`config.mk`:
```
export PLATFORM = asap7
export DESIGN_NAME = z80_io_mailbox
export DESIGN_NICKNAME = d
export VERILOG_FILES = /design/src/rtl/z80_io_mailbox.sv
export SDC_FILE = /design/constraint.sdc
export NUM_CORES = 1
export LEC_CHECK = 0
export BUFFER_PORTS_ARGS = -buffer_cell BUFx4_ASAP7_75t_R
export CAP_MARGIN = 15
export CORE_MARGIN = 1.2
export CORE_UTILIZATION = 60
export CORNER = TC
export DETAILED_ROUTE_END_ITERATION = 10
export PLACE_DENSITY = 0.85
export SYNTH_ARGS = -nofsm -noshare
export SYNTH_HDL_FRONTEND = slang
export SYNTH_SLANG_ARGS = --single-unit
```
`constraint.sdc`:
```
# times in ps, capacitances in fF
create_clock -name clk -period 1120 [get_ports clk]
set_input_delay 168 -clock clk [delete_from_list [all_inputs] [get_ports clk]]
set_output_delay 168 -clock clk [all_outputs]
set_load 5 [all_outputs]
```
`src/rtl/z80_io_mailbox.sv`:
```
// Z80 I/O mailbox: NUM_CH byte channels in each direction between Z80 I/O ports and a
// host-side port, with full/overflow flags, a status port and an IRQ on pending Z80 writes.

module z80_io_mailbox_ch (
    input  logic       clk,
    input  logic       rst,
    input  logic       i_wr_commit,
    input  logic [7:0] i_wr_data,
    input  logic       i_rd_done,
    input  logic       i_host_rd,
    input  logic       i_host_wr,
    input  logic [7:0] i_host_wdata,
    output logic [7:0] o_tx,
    output logic       o_tx_full,
    output logic       o_tx_ovf,
    output logic [7:0] o_rx,
    output logic       o_rx_full
);
    logic [7:0] r_tx, r_rx;
    logic       r_tx_full, r_tx_ovf, r_rx_full;

    always_ff @(posedge clk or posedge rst) begin
        if (rst) begin
            r_tx      <= '0;
            r_rx      <= '0;
            r_tx_full <= 1'b0;
            r_tx_ovf  <= 1'b0;
            r_rx_full <= 1'b0;
        end else begin
            if (i_wr_commit) r_tx <= i_wr_data;
            if (i_wr_commit)    r_tx_full <= 1'b1;
            else if (i_host_rd) r_tx_full <= 1'b0;
            // A host read clears overflow even if a new commit lands in the same clk
            if (i_host_rd)                     r_tx_ovf <= 1'b0;
            else if (i_wr_commit && r_tx_full) r_tx_ovf <= 1'b1;
            if (i_host_wr) r_rx <= i_host_wdata;
            if (i_host_wr)      r_rx_full <= 1'b1;
            else if (i_rd_done) r_rx_full <= 1'b0;
        end
    end

    assign o_tx      = r_tx;
    assign o_rx      = r_rx;
    assign o_tx_full = r_tx_full;
    assign o_tx_ovf  = r_tx_ovf;
    assign o_rx_full = r_rx_full;
endmodule

module z80_io_mailbox #(
    parameter int          NUM_CH      = 8,
    parameter logic [15:0] BASE_ADDR   = 16'd12345,
    parameter int          ADDR_STRIDE = 2,
    parameter int          SYNC_STAGES = 2
) (
    input  logic              clk,
    input  logic              rst,
    input  logic [15:0]       z80_a,
    input  logic [7:0]        z80_d_in,
    output logic [7:0]        z80_d_out,
    output logic              z80_d_drive,
    output logic              z80_d_dir,
    output logic              z80_d_oe,
    input  logic              z80_rd,
    input  logic              z80_wr,
    input  logic              z80_iorq,
    input  logic              z80_mreq,
    input  logic              z80_m1,
    input  logic [2:0]        host_sel,
    input  logic              host_wr,
    input  logic [7:0]        host_wdata,
    input  logic              host_rd,
    output logic [7:0]        host_rdata,
    output logic              host_rvalid,
    output logic [NUM_CH-1:0] tx_full,
    output logic [NUM_CH-1:0] rx_full,
    output logic [NUM_CH-1:0] tx_ovf,
    output logic              irq
);
    localparam logic [15:0] STAT_ADDR = 16'(BASE_ADDR + NUM_CH * ADDR_STRIDE);

    logic [NUM_CH-1:0]      w_hit, w_sel, w_hrd, w_hwr;
    logic [NUM_CH-1:0][7:0] w_tx, w_rx;
    logic                   w_hit_stat, w_io, w_z80_rd;
    logic [7:0]             w_rd_mux, w_host_mux;
    logic                   w_wact, w_ract, w_wcommit, w_rdone;

    logic [SYNC_STAGES-1:0] r_rd_s, r_wr_s, r_iorq_s;
    logic                   r_wact_d, r_ract_d;
    logic [NUM_CH-1:0]      r_wsel, r_rsel;
    logic [7:0]             r_wdata, r_rdata;
    logic                   r_rvalid, r_irq, r_oe;

    assign w_io       = !z80_iorq && z80_mreq && z80_m1;
    assign w_hit_stat = (z80_a == STAT_ADDR);
    assign w_z80_rd   = !z80_rd && z80_wr && w_io && ((|w_hit) || w_hit_stat);

    always_comb begin
        w_rd_mux = 8'h00;
        for (int n = 0; n < NUM_CH; n++)
            if (w_hit[n]) w_rd_mux = w_rx[n];
        if (w_hit_stat) w_rd_mux = 8'(rx_full);
    end

    assign z80_d_drive = w_z80_rd;
    assign z80_d_dir   = !w_z80_rd;
    assign z80_d_out   = w_z80_rd ? w_rd_mux : 8'hFF;
    assign z80_d_oe    = r_oe;

    always_ff @(posedge clk or posedge rst) begin
        if (rst) begin
            r_rd_s   <= '1;
            r_wr_s   <= '1;
            r_iorq_s <= '1;
        end else begin
            r_rd_s   <= {r_rd_s[SYNC_STAGES-2:0], z80_rd};
            r_wr_s   <= {r_wr_s[SYNC_STAGES-2:0], z80_wr};
            r_iorq_s <= {r_iorq_s[SYNC_STAGES-2:0], z80_iorq};
        end
    end

    assign w_wact = !r_wr_s[SYNC_STAGES-1] && !r_iorq_s[SYNC_STAGES-1];
    assign w_ract = !r_rd_s[SYNC_STAGES-1] && r_wr_s[SYNC_STAGES-1] && !r_iorq_s[SYNC_STAGES-1];
    // Raw IORQ has already gone high by the last synchronised sample, so the
    // synchronised strobe qualifies the cycle and only MREQ/M1 gate the address here.
    assign w_sel  = w_hit & {NUM_CH{z80_mreq && z80_m1}};

    always_ff @(posedge clk or posedge rst) begin
        if (rst) begin
            r_wact_d <= 1'b0;
            r_ract_d <= 1'b0;
            r_wsel   <= '0;
            r_rsel   <= '0;
            r_wdata  <= '0;
        end else begin
            r_wact_d <= w_wact;
            r_ract_d <= w_ract;
            if (w_wact) begin
                r_wsel  <= w_sel;
                r_wdata <= z80_d_in;
            end
            if (w_ract) r_rsel <= w_sel;
        end
    end

    assign w_wcommit = r_wact_d && !w_wact;
    assign w_rdone   = r_ract_d && !w_ract;

    for (genvar n = 0; n < NUM_CH; n++) begin : g_ch
        assign w_hit[n] = (z80_a == 16'(BASE_ADDR + n * ADDR_STRIDE));
        assign w_hrd[n] = host_rd && (host_sel == 3'(n));
        assign w_hwr[n] = host_wr && (host_sel == 3'(n));

        z80_io_mailbox_ch u_ch (
            .clk          (clk),
            .rst          (rst),
            .i_wr_commit  (w_wcommit && r_wsel[n]),
            .i_wr_data    (r_wdata),
            .i_rd_done    (w_rdone && r_rsel[n]),
            .i_host_rd    (w_hrd[n]),
            .i_host_wr    (w_hwr[n]),
            .i_host_wdata (host_wdata),
            .o_tx         (w_tx[n]),
            .o_tx_full    (tx_full[n]),
            .o_tx_ovf     (tx_ovf[n]),
            .o_rx         (w_rx[n]),
            .o_rx_full    (rx_full[n])
        );
    end

    always_comb begin
        w_host_mux = 8'h00;
        for (int n = 0; n < NUM_CH; n++)
            if (host_sel == 3'(n)) w_host_mux = w_tx[n];
    end

    always_ff @(posedge clk or posedge rst) begin
        if (rst) begin
            r_rdata  <= '0;
            r_rvalid <= 1'b0;
            r_irq    <= 1'b0;
            r_oe     <= 1'b1;
        end else begin
            r_rvalid <= host_rd;
            if (host_rd) r_rdata <= w_host_mux;
            r_irq    <= |tx_full;
            r_oe     <= 1'b0;
        end
    end

    assign host_rdata  = r_rdata;
    assign host_rvalid = r_rvalid;
    assign irq         = r_irq;
endmodule

```
==> results of run 1 <==
-- routing by layer --
layer	part of all wire	wire length (µm)	GRT usage
M6	0	0	0
M7	0	0	0
M5	0.021	66	0.0251
M3	0.47	1440	0.225
M2	0.35	1080	0.304
M4	0.16	491	0.0334
-- state kept, by name (all words and copies together) (netlist names), 2 cells and up --
name                 cells
r_iorq_s                 2
r_wr_s                   2
r_wdata                  8
g_ch.u_ch.o_tx          64
g_ch.u_ch.o_rx_full      8
g_ch.u_ch.o_tx_full      8
g_ch.u_ch.o_tx_ovf       8
r_rsel                   8
g_ch.u_ch.o_rx          64
r_wsel                   8
host_rdata               8
r_rd_s                   2
-- worst min-delay path by stage --
stage,from,endpoint,slack [ps],cells past startpoint
floorplan,r_iorq_s[0],r_iorq_s[1],47,1
global placement,r_wr_s[0],r_wr_s[1],47,1
detailed placement,r_rd_s[0],r_rd_s[1],48,1
CTS,r_wr_s[0],r_wr_s[1],43,1
global route,r_wr_s[0],r_wr_s[1],44,1
finish,r_wr_s[0],r_wr_s[1],43,1
-- per-stage QoR --
| stage | worst slack (ps) | power [µW] | cells | utilization | hold WS (ps) |
|---|---|---|---|---|---|
| 2_1_floorplan | 201 | 306 | 1118 | - | 46.6 |
| 3_3_place_gp | 419 | 323 | 1246 | 0.680 | 46.9 |
| 3_5_place_dp | 413 | 325 | 1246 | 0.680 | 48.4 |
| 4_1_cts | 412 | 484 | 1278 | 0.706 | 43.3 |
| 5_1_grt | 399 | 497 | 1278 | 0.706 | 44.3 |
| 6_report | 412 | 485 | 1278 | 0.706 | 42.8 |
-- area by class of cell --
type / count / area, µm²
clock buffer: 18 / 3.57
clock inverter: 14 / 2.48
fill: 1210 / 68.4
inverter: 65 / 2.89
multi-input combinational: 588 / 60.5
sequential: 195 / 73.9
tap: 112 / 3.27
tie: 196 / 8.57
timing repair buffer: 90 / 9.16
-- cell usage after synthesis (all sizes together) --
master and instances:
INV 65, OR5 7, OAI21 12, AND4 9
OA222 8, AOI21 77, OA211 5, OA33 7
OR4 8, BUF 74, AO21 56, AND2 87
OR3 24, AO221 9, NOR2 24, AOI221 7
AND5 2, AOI211 2, OA21 93, NOR3 3
AO31 1, XNOR2 1, NAND3 1, OAI22 1
TIEHI 1, AND3 12, AOI22 6, TIELO 1
DFFASRHQN 195, OR2 17, OA22 11, NAND2 98
-- power by group through the flow --
stage	clock (µW)	sequential, µW	combinational (µW)
2_1_floorplan	0	224	81.5
4_1_cts	163	223	97.9
6_report	163	223	98.4
5_1_grt	169	225	103
3_3_place_gp	0	227	96.2
3_5_place_dp	0	227	97.7
-- kinds of logic after synthesis --
group	share of synthesized area
compound gates	0.236
simple gates	0.186
flops	0.517
buf+inv	0.0590
other cells	0.000612
xor+xnor	0.00112
-- cells in the final DEF, fill, tap and decap left out, types with 23 or more instances in the layout --
cell type,instances
NAND2x1,98
INVx1,64
AOI21x1,77
OA21x2,93
TIEHIx1,195
AND2x2,86
AO21x1,56
NOR2x1,23
OR3x1,23
BUFx4,89
DFFASRHQNx1,195
==> impl_metrics.tcl, run 1 <==
set metrics [dict create \
    syn_avg_cell_area_um2 0.155 \
    die_x_um 17.8 \
    hold_viol_final 0 \
    pwr-share-clk 0.337 \
    crit_type "in -> out" \
    p_per_area_nw_per_um2 2950 \
    vias 9879 \
    power.switching_uw 162 \
    hold_path.class "reg -> reg" \
    worst_setup_path_start_kind "input port" \
    path_cells "BUFx4 -> OR4x1 -> OR5x1 -> OR4x1 -> OA211x2 -> AOI221x1 -> OR3x2 -> BUFx4" \
    portBuffers 88 \
    antenna_left 0 \
    totalNegativeSetupSlack_ps 0 \
    wl_per_cell_um 2.41 \
    rsz0062_at_grt "false" \
    gp_congestion 0.594 \
    syn_area_um2 143 \
    first_global_vias 8736 \
    grt_pass1_wl_um 4850 \
    syn_inst 924 \
    cts_tree "done" \
    antenna_cells 0 \
    die_h_um 17.8 \
    r2r_cells 4 \
    max_stage_delay_ps 94 \
    max_freq_mhz 1410 \
    p_int_uw 323 \
    clock_latency_ps 86 \
    grt_max_degree 85 \
    worstSetupPathDepth 8 \
    cp_data_arrival_time_ps 540 \
    root_buffer "BUFx4" \
    maxCapViolCount 0 \
    fin_crit_ps 708 \
    critPathMaxFanout 17 \
    yosysSeqAreaShare 0.517 \
    clkTransAtPathRegs_ps 19 \
    die_area_um2 318 \
    critPathSlowestCell "OR5x1" \
    postCtsHoldBufs 0 \
    clk_path_buf_depth 2 \
    reg2reg_from "r_iorq_s[1]" \
    drt_wl_total_um 3080 \
    cts_buffers 17 \
    viasPerCell 7.73 \
    synth_area_leader_cell "DFFASRHQNx1" \
    clock_sinks 195 \
    synth_cell_type_count 38 \
    leakagePower_uw 0.119 \
    finalSetupViolations 0 \
    p_comb_frac 0.203 \
    grtUsageTotal 0.119 \
    peakVddDrop_mv 1.08 \
    drtIter0Drc 267 \
    worstMarginPinSlew_ps 275 \
    end_kind "output port" \
    synth_top_cell_area_share 0.517 \
    io-pin-count 89 \
    cts_resized 0 \
    skew_ps 6.20 \
    ys_ff_latch 195 \
    row_count 56 \
    cts_setup_buffers 0 \
    placed_area_um2 158 \
    relSlewSlack 0.141 \
    start_util 0.614 \
    crit_family "simple AND/OR/NAND/NOR gates" \
    sw_frac_of_total 0.334 \
    critical_path_buf_inv_count 2 \
    remaining_drc_errors 0 \
    startpoint "z80_a[11]" \
    drtPass1Iterations 4 \
    rr_endpoint "r_wsel[4]" \
    ys_warn_count 1 \
    rrSetupSlack_ps 777 \
    core_area_um2 233 \
    htreeDepth 4 \
    overflow 0 \
    drive_gt1_frac 0.305 \
    status "finished clean" \
    endpoint "z80_d_out[6]" \
    power_frac_seq 0.461 \
    dpl.hpwl_um 2190 \
    cp.required_ps 952 \
    finalNetCount 1197 \
    post-route-period-util 0.632 \
    synth_area_leaders "DFFASRHQNx1 (52%), OA21x2 (6.6%), AOI21x1 (6.3%), NAND2x1 (6.0%), AND2x2 (5.3%)" \
    slew_viol_final 0 \
    final_area_um2 164 \
    syn_to_final_growth_pct 15.0 \
]
Note: power is estimated with default switching activity, not from simulation.
==> run 2: changes to the inputs <==
Settings changed: CORE_UTILIZATION 60 to 55, PLACE_DENSITY 0.85 to 0.82.
Clock period 1120 ps to 600 ps, I/O delays scaled along.
==> impl_metrics.tcl, run 2 (synthesized netlist as in run 1, its figures left out) <==
set metrics [dict create \
    status "finished clean" \
    critPathSlowestCell "OR5x1" \
    worstMarginPinSlew_ps 243 \
    p_per_area_nw_per_um2 5490 \
    hold_viol_final 0 \
    seqCellArea_um2 73.9 \
    grt_pass1_wl_um 4960 \
    totalNegativeSetupSlack_ps 0 \
    remaining_drc_errors 0 \
    hold_path.class "in -> reg" \
    row_count 59 \
    finalSetupViolations 0 \
    fillCellCount 1274 \
    endpoint "z80_d_out[7]" \
    dpl.hpwl_um 2350 \
    fin_util 0.644 \
    start_util 0.559 \
    place_inst 1253 \
    critical_path_buf_inv_count 2 \
    syn_to_final_growth_pct 15.2 \
    end_kind "output port" \
    clock_sinks 195 \
    r2r_cells 4 \
    die_x_um 18.5 \
    die_h_um 18.5 \
    grt_max_degree 100 \
    power_frac_seq 0.461 \
    dp_slack_ps 77.0 \
    worstSetupPathDepth 8 \
    reg2reg_from "r_iorq_s[1]" \
    cts_resized 0 \
    finalNetCount 1198 \
    maxCapViolCount 0 \
    crit_path_frequent_cell "BUFx4" \
    grtUsageTotal 0.114 \
    wl_per_cell_um 2.50 \
    mostFrequentLayoutCells "DFFASRHQNx1 (195), TIEHIx1 (195), NAND2x1 (98), OA21x2 (93), BUFx4 (89)" \
    drt_wl_total_um 3210 \
    clkTransAtPathRegs_ps 19 \
    first_global_vias 9013 \
    viasPerCell 7.66 \
    postCtsHoldBufs 0 \
    power.switching_uw 303 \
    leakagePower_uw 0.119 \
    io-pin-count 89 \
    skew_ps 7.67 \
    whs_path_depth 1 \
    path_cells "BUFx4 -> OR4x1 -> OR5x1 -> OR3x1 -> AND2x4 -> AO31x2 -> AO221x1 -> BUFx4" \
    multi_input_area_um2 60.5 \
    post-route-period-util 0.884 \
    crit_type "in -> out" \
    drive_gt1_frac 0.306 \
    die_area_um2 343 \
    overflow 0 \
    portBuffers 88 \
    rsz0062_at_grt "false" \
    max_freq_mhz 1880 \
    clock_latency_ps 88 \
    gp_congestion 0.572 \
    cp_data_arrival_time_ps 441 \
    antenna_cells 0 \
    cts_buffers 17 \
    fin_crit_ps 531 \
    fin_cells 1285 \
    peakVddDrop_mv 2.21 \
    antenna_left 0 \
    vias 9844 \
    pwr-share-clk 0.336 \
    clk_path_buf_depth 2 \
    cts_tree "done" \
    startpoint "z80_a[11]" \
    slew_viol_final 0 \
    rrSetupSlack_ps 239 \
    htreeDepth 4 \
    cp.required_ps 510 \
    core_area_um2 255 \
    rr_endpoint "r_wsel[4]" \
    drtIter0Drc 266 \
    relSlewSlack 0.242 \
    p_int_uw 602 \
    sw_frac_of_total 0.335 \
    crit_family "simple AND/OR/NAND/NOR gates" \
    max_stage_delay_ps 96 \
    worst_setup_path_start_kind "input port" \
    critPathMaxFanout 17 \
    drtPass1Iterations 4 \
    root_buffer "BUFx4" \
    cts_setup_buffers 0 \
    p_comb_frac 0.203 \
    setup_ws_ps 69.5 \
]
==> run 2: cell count changes in the layout (fill, tap and decap cells not counted), sizes merged <==
cell | before | now
BUF | 108 | 109
==> run 2: worst min path at each step <==
stage	endpoint	slack, ps	start
2_1_floorplan	r_iorq_s[1]	47	r_iorq_s[0]
3_3_place_gp	r_rd_s[1]	47	r_rd_s[0]
3_5_place_dp	r_iorq_s[1]	47	r_iorq_s[0]
4_1_cts	r_rd_s[0]	8	z80_rd
5_1_grt	r_rd_s[0]	4	z80_rd
6_report	r_rd_s[0]	11	z80_rd
==> run 2: power by group through the flow <==
stage | registers [µW] | logic [µW] | clock network [µW]
2_1_floorplan | 417 | 152 | 0
3_3_place_gp | 425 | 180 | 0
3_5_place_dp | 425 | 183 | 0
4_1_cts | 418 | 183 | 303
5_1_grt | 420 | 192 | 315
6_report | 417 | 184 | 304
==> run 2: cell type report <==
cell class                      instances  area share
Clock buffer                           18      0.0215
Clock inverter                         14      0.0150
Inverter                               65      0.0176
Multi-Input combinational cell        588       0.367
Sequential cell                       195       0.449
Tap cell                              118      0.0209
Tie cell                              196      0.0521
Timing Repair Buffer                   91      0.0565
==> run 2: per-stage QoR <==
stage / power [µW] / hold slack, ps / area (µm²)
after floorplan: 570 / 46.6 / 151
after global routing: 927 / 4.11 / 165
final: 905 / 11.2 / 165
after global placement: 605 / 47.0 / 159
after CTS: 904 / 7.99 / 165
after detailed placement: 608 / 47.5 / 159
==> run 2: per-layer routing <==
metal	wire (µm)	GRT usage	part of all wire	up-vias
M1	-	-	-	3404
M2	1040	0.257	0.32	5587
M3	1690	0.245	0.53	758
M4	376	0.0246	0.12	95
M5	105	0.0312	0.033	0
M6	0	0	0	0
M7	0	0	0	-
==> run 3: changes to the inputs <==
Settings changed: CORE_ASPECT_RATIO set to 1.4.
==> impl_metrics.tcl, run 3 (synthesized netlist as in run 1, its figures left out) <==
set metrics [dict create \
    finalNetCount 1199 \
    clkTransAtPathRegs_ps 17 \
    reg2reg_from "r_iorq_s[1]" \
    max_freq_mhz 1880 \
    post-route-period-util 0.887 \
    critPathMaxFanout 17 \
    crit_type "in -> out" \
    drt_wl_total_um 3180 \
    status "finished clean" \
    p_total_uw 901 \
    worst_setup_path_start_kind "input port" \
    multi_input_area_um2 60.5 \
    wl_per_cell_um 2.43 \
    grtUsageTotal 0.114 \
    whs_path_depth 1 \
    fillCellCount 1296 \
    fin_util 0.644 \
    startpoint "z80_a[11]" \
    rr_endpoint "r_wsel[4]" \
    viasPerCell 7.40 \
    hold_slack_ps 12.6 \
    grt_pass1_wl_um 4960 \
    clock_sinks 195 \
    hold_path.class "in -> reg" \
    mostFrequentLayoutCells "DFFASRHQNx1 (195), TIEHIx1 (195), NAND2x1 (98), OA21x2 (93), BUFx4 (89)" \
    rsz0062_at_grt "false" \
    worstMarginPinSlew_ps 217 \
    slew_viol_final 0 \
    io-pin-count 89 \
    gp_congestion 0.568 \
    fin_crit_ps 532 \
    finalSetupViolations 0 \
    clock_latency_ps 88 \
    hold_viol_final 0 \
    portBuffers 88 \
    grt_max_degree 116 \
    drtPass1Iterations 4 \
    remaining_drc_errors 0 \
    clk_path_buf_depth 2 \
    htreeDepth 4 \
    leakagePower_uw 0.120 \
    p_per_area_nw_per_um2 5460 \
    rrSetupSlack_ps 258 \
    postCtsHoldBufs 0 \
    seqCellArea_um2 73.9 \
    syn_to_final_growth_pct 15.5 \
    drive_gt1_frac 0.307 \
    first_global_vias 8913 \
    end_kind "output port" \
    die_area_um2 344 \
    row_count 70 \
    skew_ps 5.92 \
    overflow 0 \
    cp_data_arrival_time_ps 442 \
    r2r_cells 4 \
    worstHoldStart "z80_rd" \
    totalNegativeSetupSlack_ps 0 \
    cts_resized 0 \
    peakVddDrop_mv 2.43 \
    core_area_um2 256 \
    drtIter0Drc 413 \
    final_area_um2 165 \
    relSlewSlack 0.323 \
    cts_tree "done" \
    dpl.hpwl_um 2340 \
    antenna_cells 0 \
    root_buffer "BUFx4" \
    cts_buffers 17 \
    maxCapViolCount 0 \
    die_h_um 21.5 \
    hold_end "r_rd_s[0]" \
    vias 9683 \
    cp.required_ps 510 \
    placed_area_um2 159 \
    cts_setup_buffers 0 \
    antenna_left 0 \
    start_util 0.558 \
    die_x_um 16.0 \
]
-- run 3: cell count changes in the layout (fill, tap and decap cells not counted), sizes merged --
cell	before	now
INV	75	73
BUF	109	115
CKINVDC	4	1
-- run 3: how the worst max path moves through the flow --
stage / slack (ps) / end
after detailed placement: 75 / z80_d_out[4]
after CTS: 73 / z80_d_out[1]
after global routing: 65 / z80_d_out[1]
final: 68 / z80_d_out[1]
after floorplan: 133 / r_iorq_s[0]
after global placement: 79 / z80_d_out[1]
-- run 3: metrics by stage --
stage	worst slack, ps	std cells
3_3_place_gp	78.9	1275
3_5_place_dp	75.1	1275
5_1_grt	64.7	1308
4_1_cts	72.6	1307
6_report	68.0	1308
2_1_floorplan	133	1118
-- run 3: final cells by class --
cell class / count / area share
inverter: 65 / 0.0176
tie: 196 / 0.0519
multi-input combinational: 588 / 0.366
clock buffer: 23 / 0.0263
tap: 140 / 0.0247
timing repair buffer: 92 / 0.0590
sequential: 195 / 0.448
clock inverter: 9 / 0.00627
-- run 3: worst max-delay path, stage by stage --
cell     delay, ps
BUFx4           22
OR4x1           42
OR5x1           95
OR3x1           55
NOR2x2          34
AO221x1         41
AO221x1         28
BUFx4           31
-- run 3: layer usage --
| metal | share of wire | wire length, µm | up-vias | track usage |
|---|---|---|---|---|
| M1 | - | - | 3406 | - |
| M2 | 0.30 | 953 | 5461 | 0.229 |
| M3 | 0.57 | 1820 | 735 | 0.267 |
| M4 | 0.097 | 308 | 81 | 0.0246 |
| M5 | 0.031 | 100 | 0 | 0.0295 |
| M6 | 0 | 0 | 0 | 0 |
| M7 | 0 | 0 | - | 0 |
-- run 3: power by group --
| group | internal [µW] | switching [µW] |
|---|---|---|
| registers | 373 | 45.0 |
| logic | 90.6 | 93.4 |
| clock network | 155 | 144 |
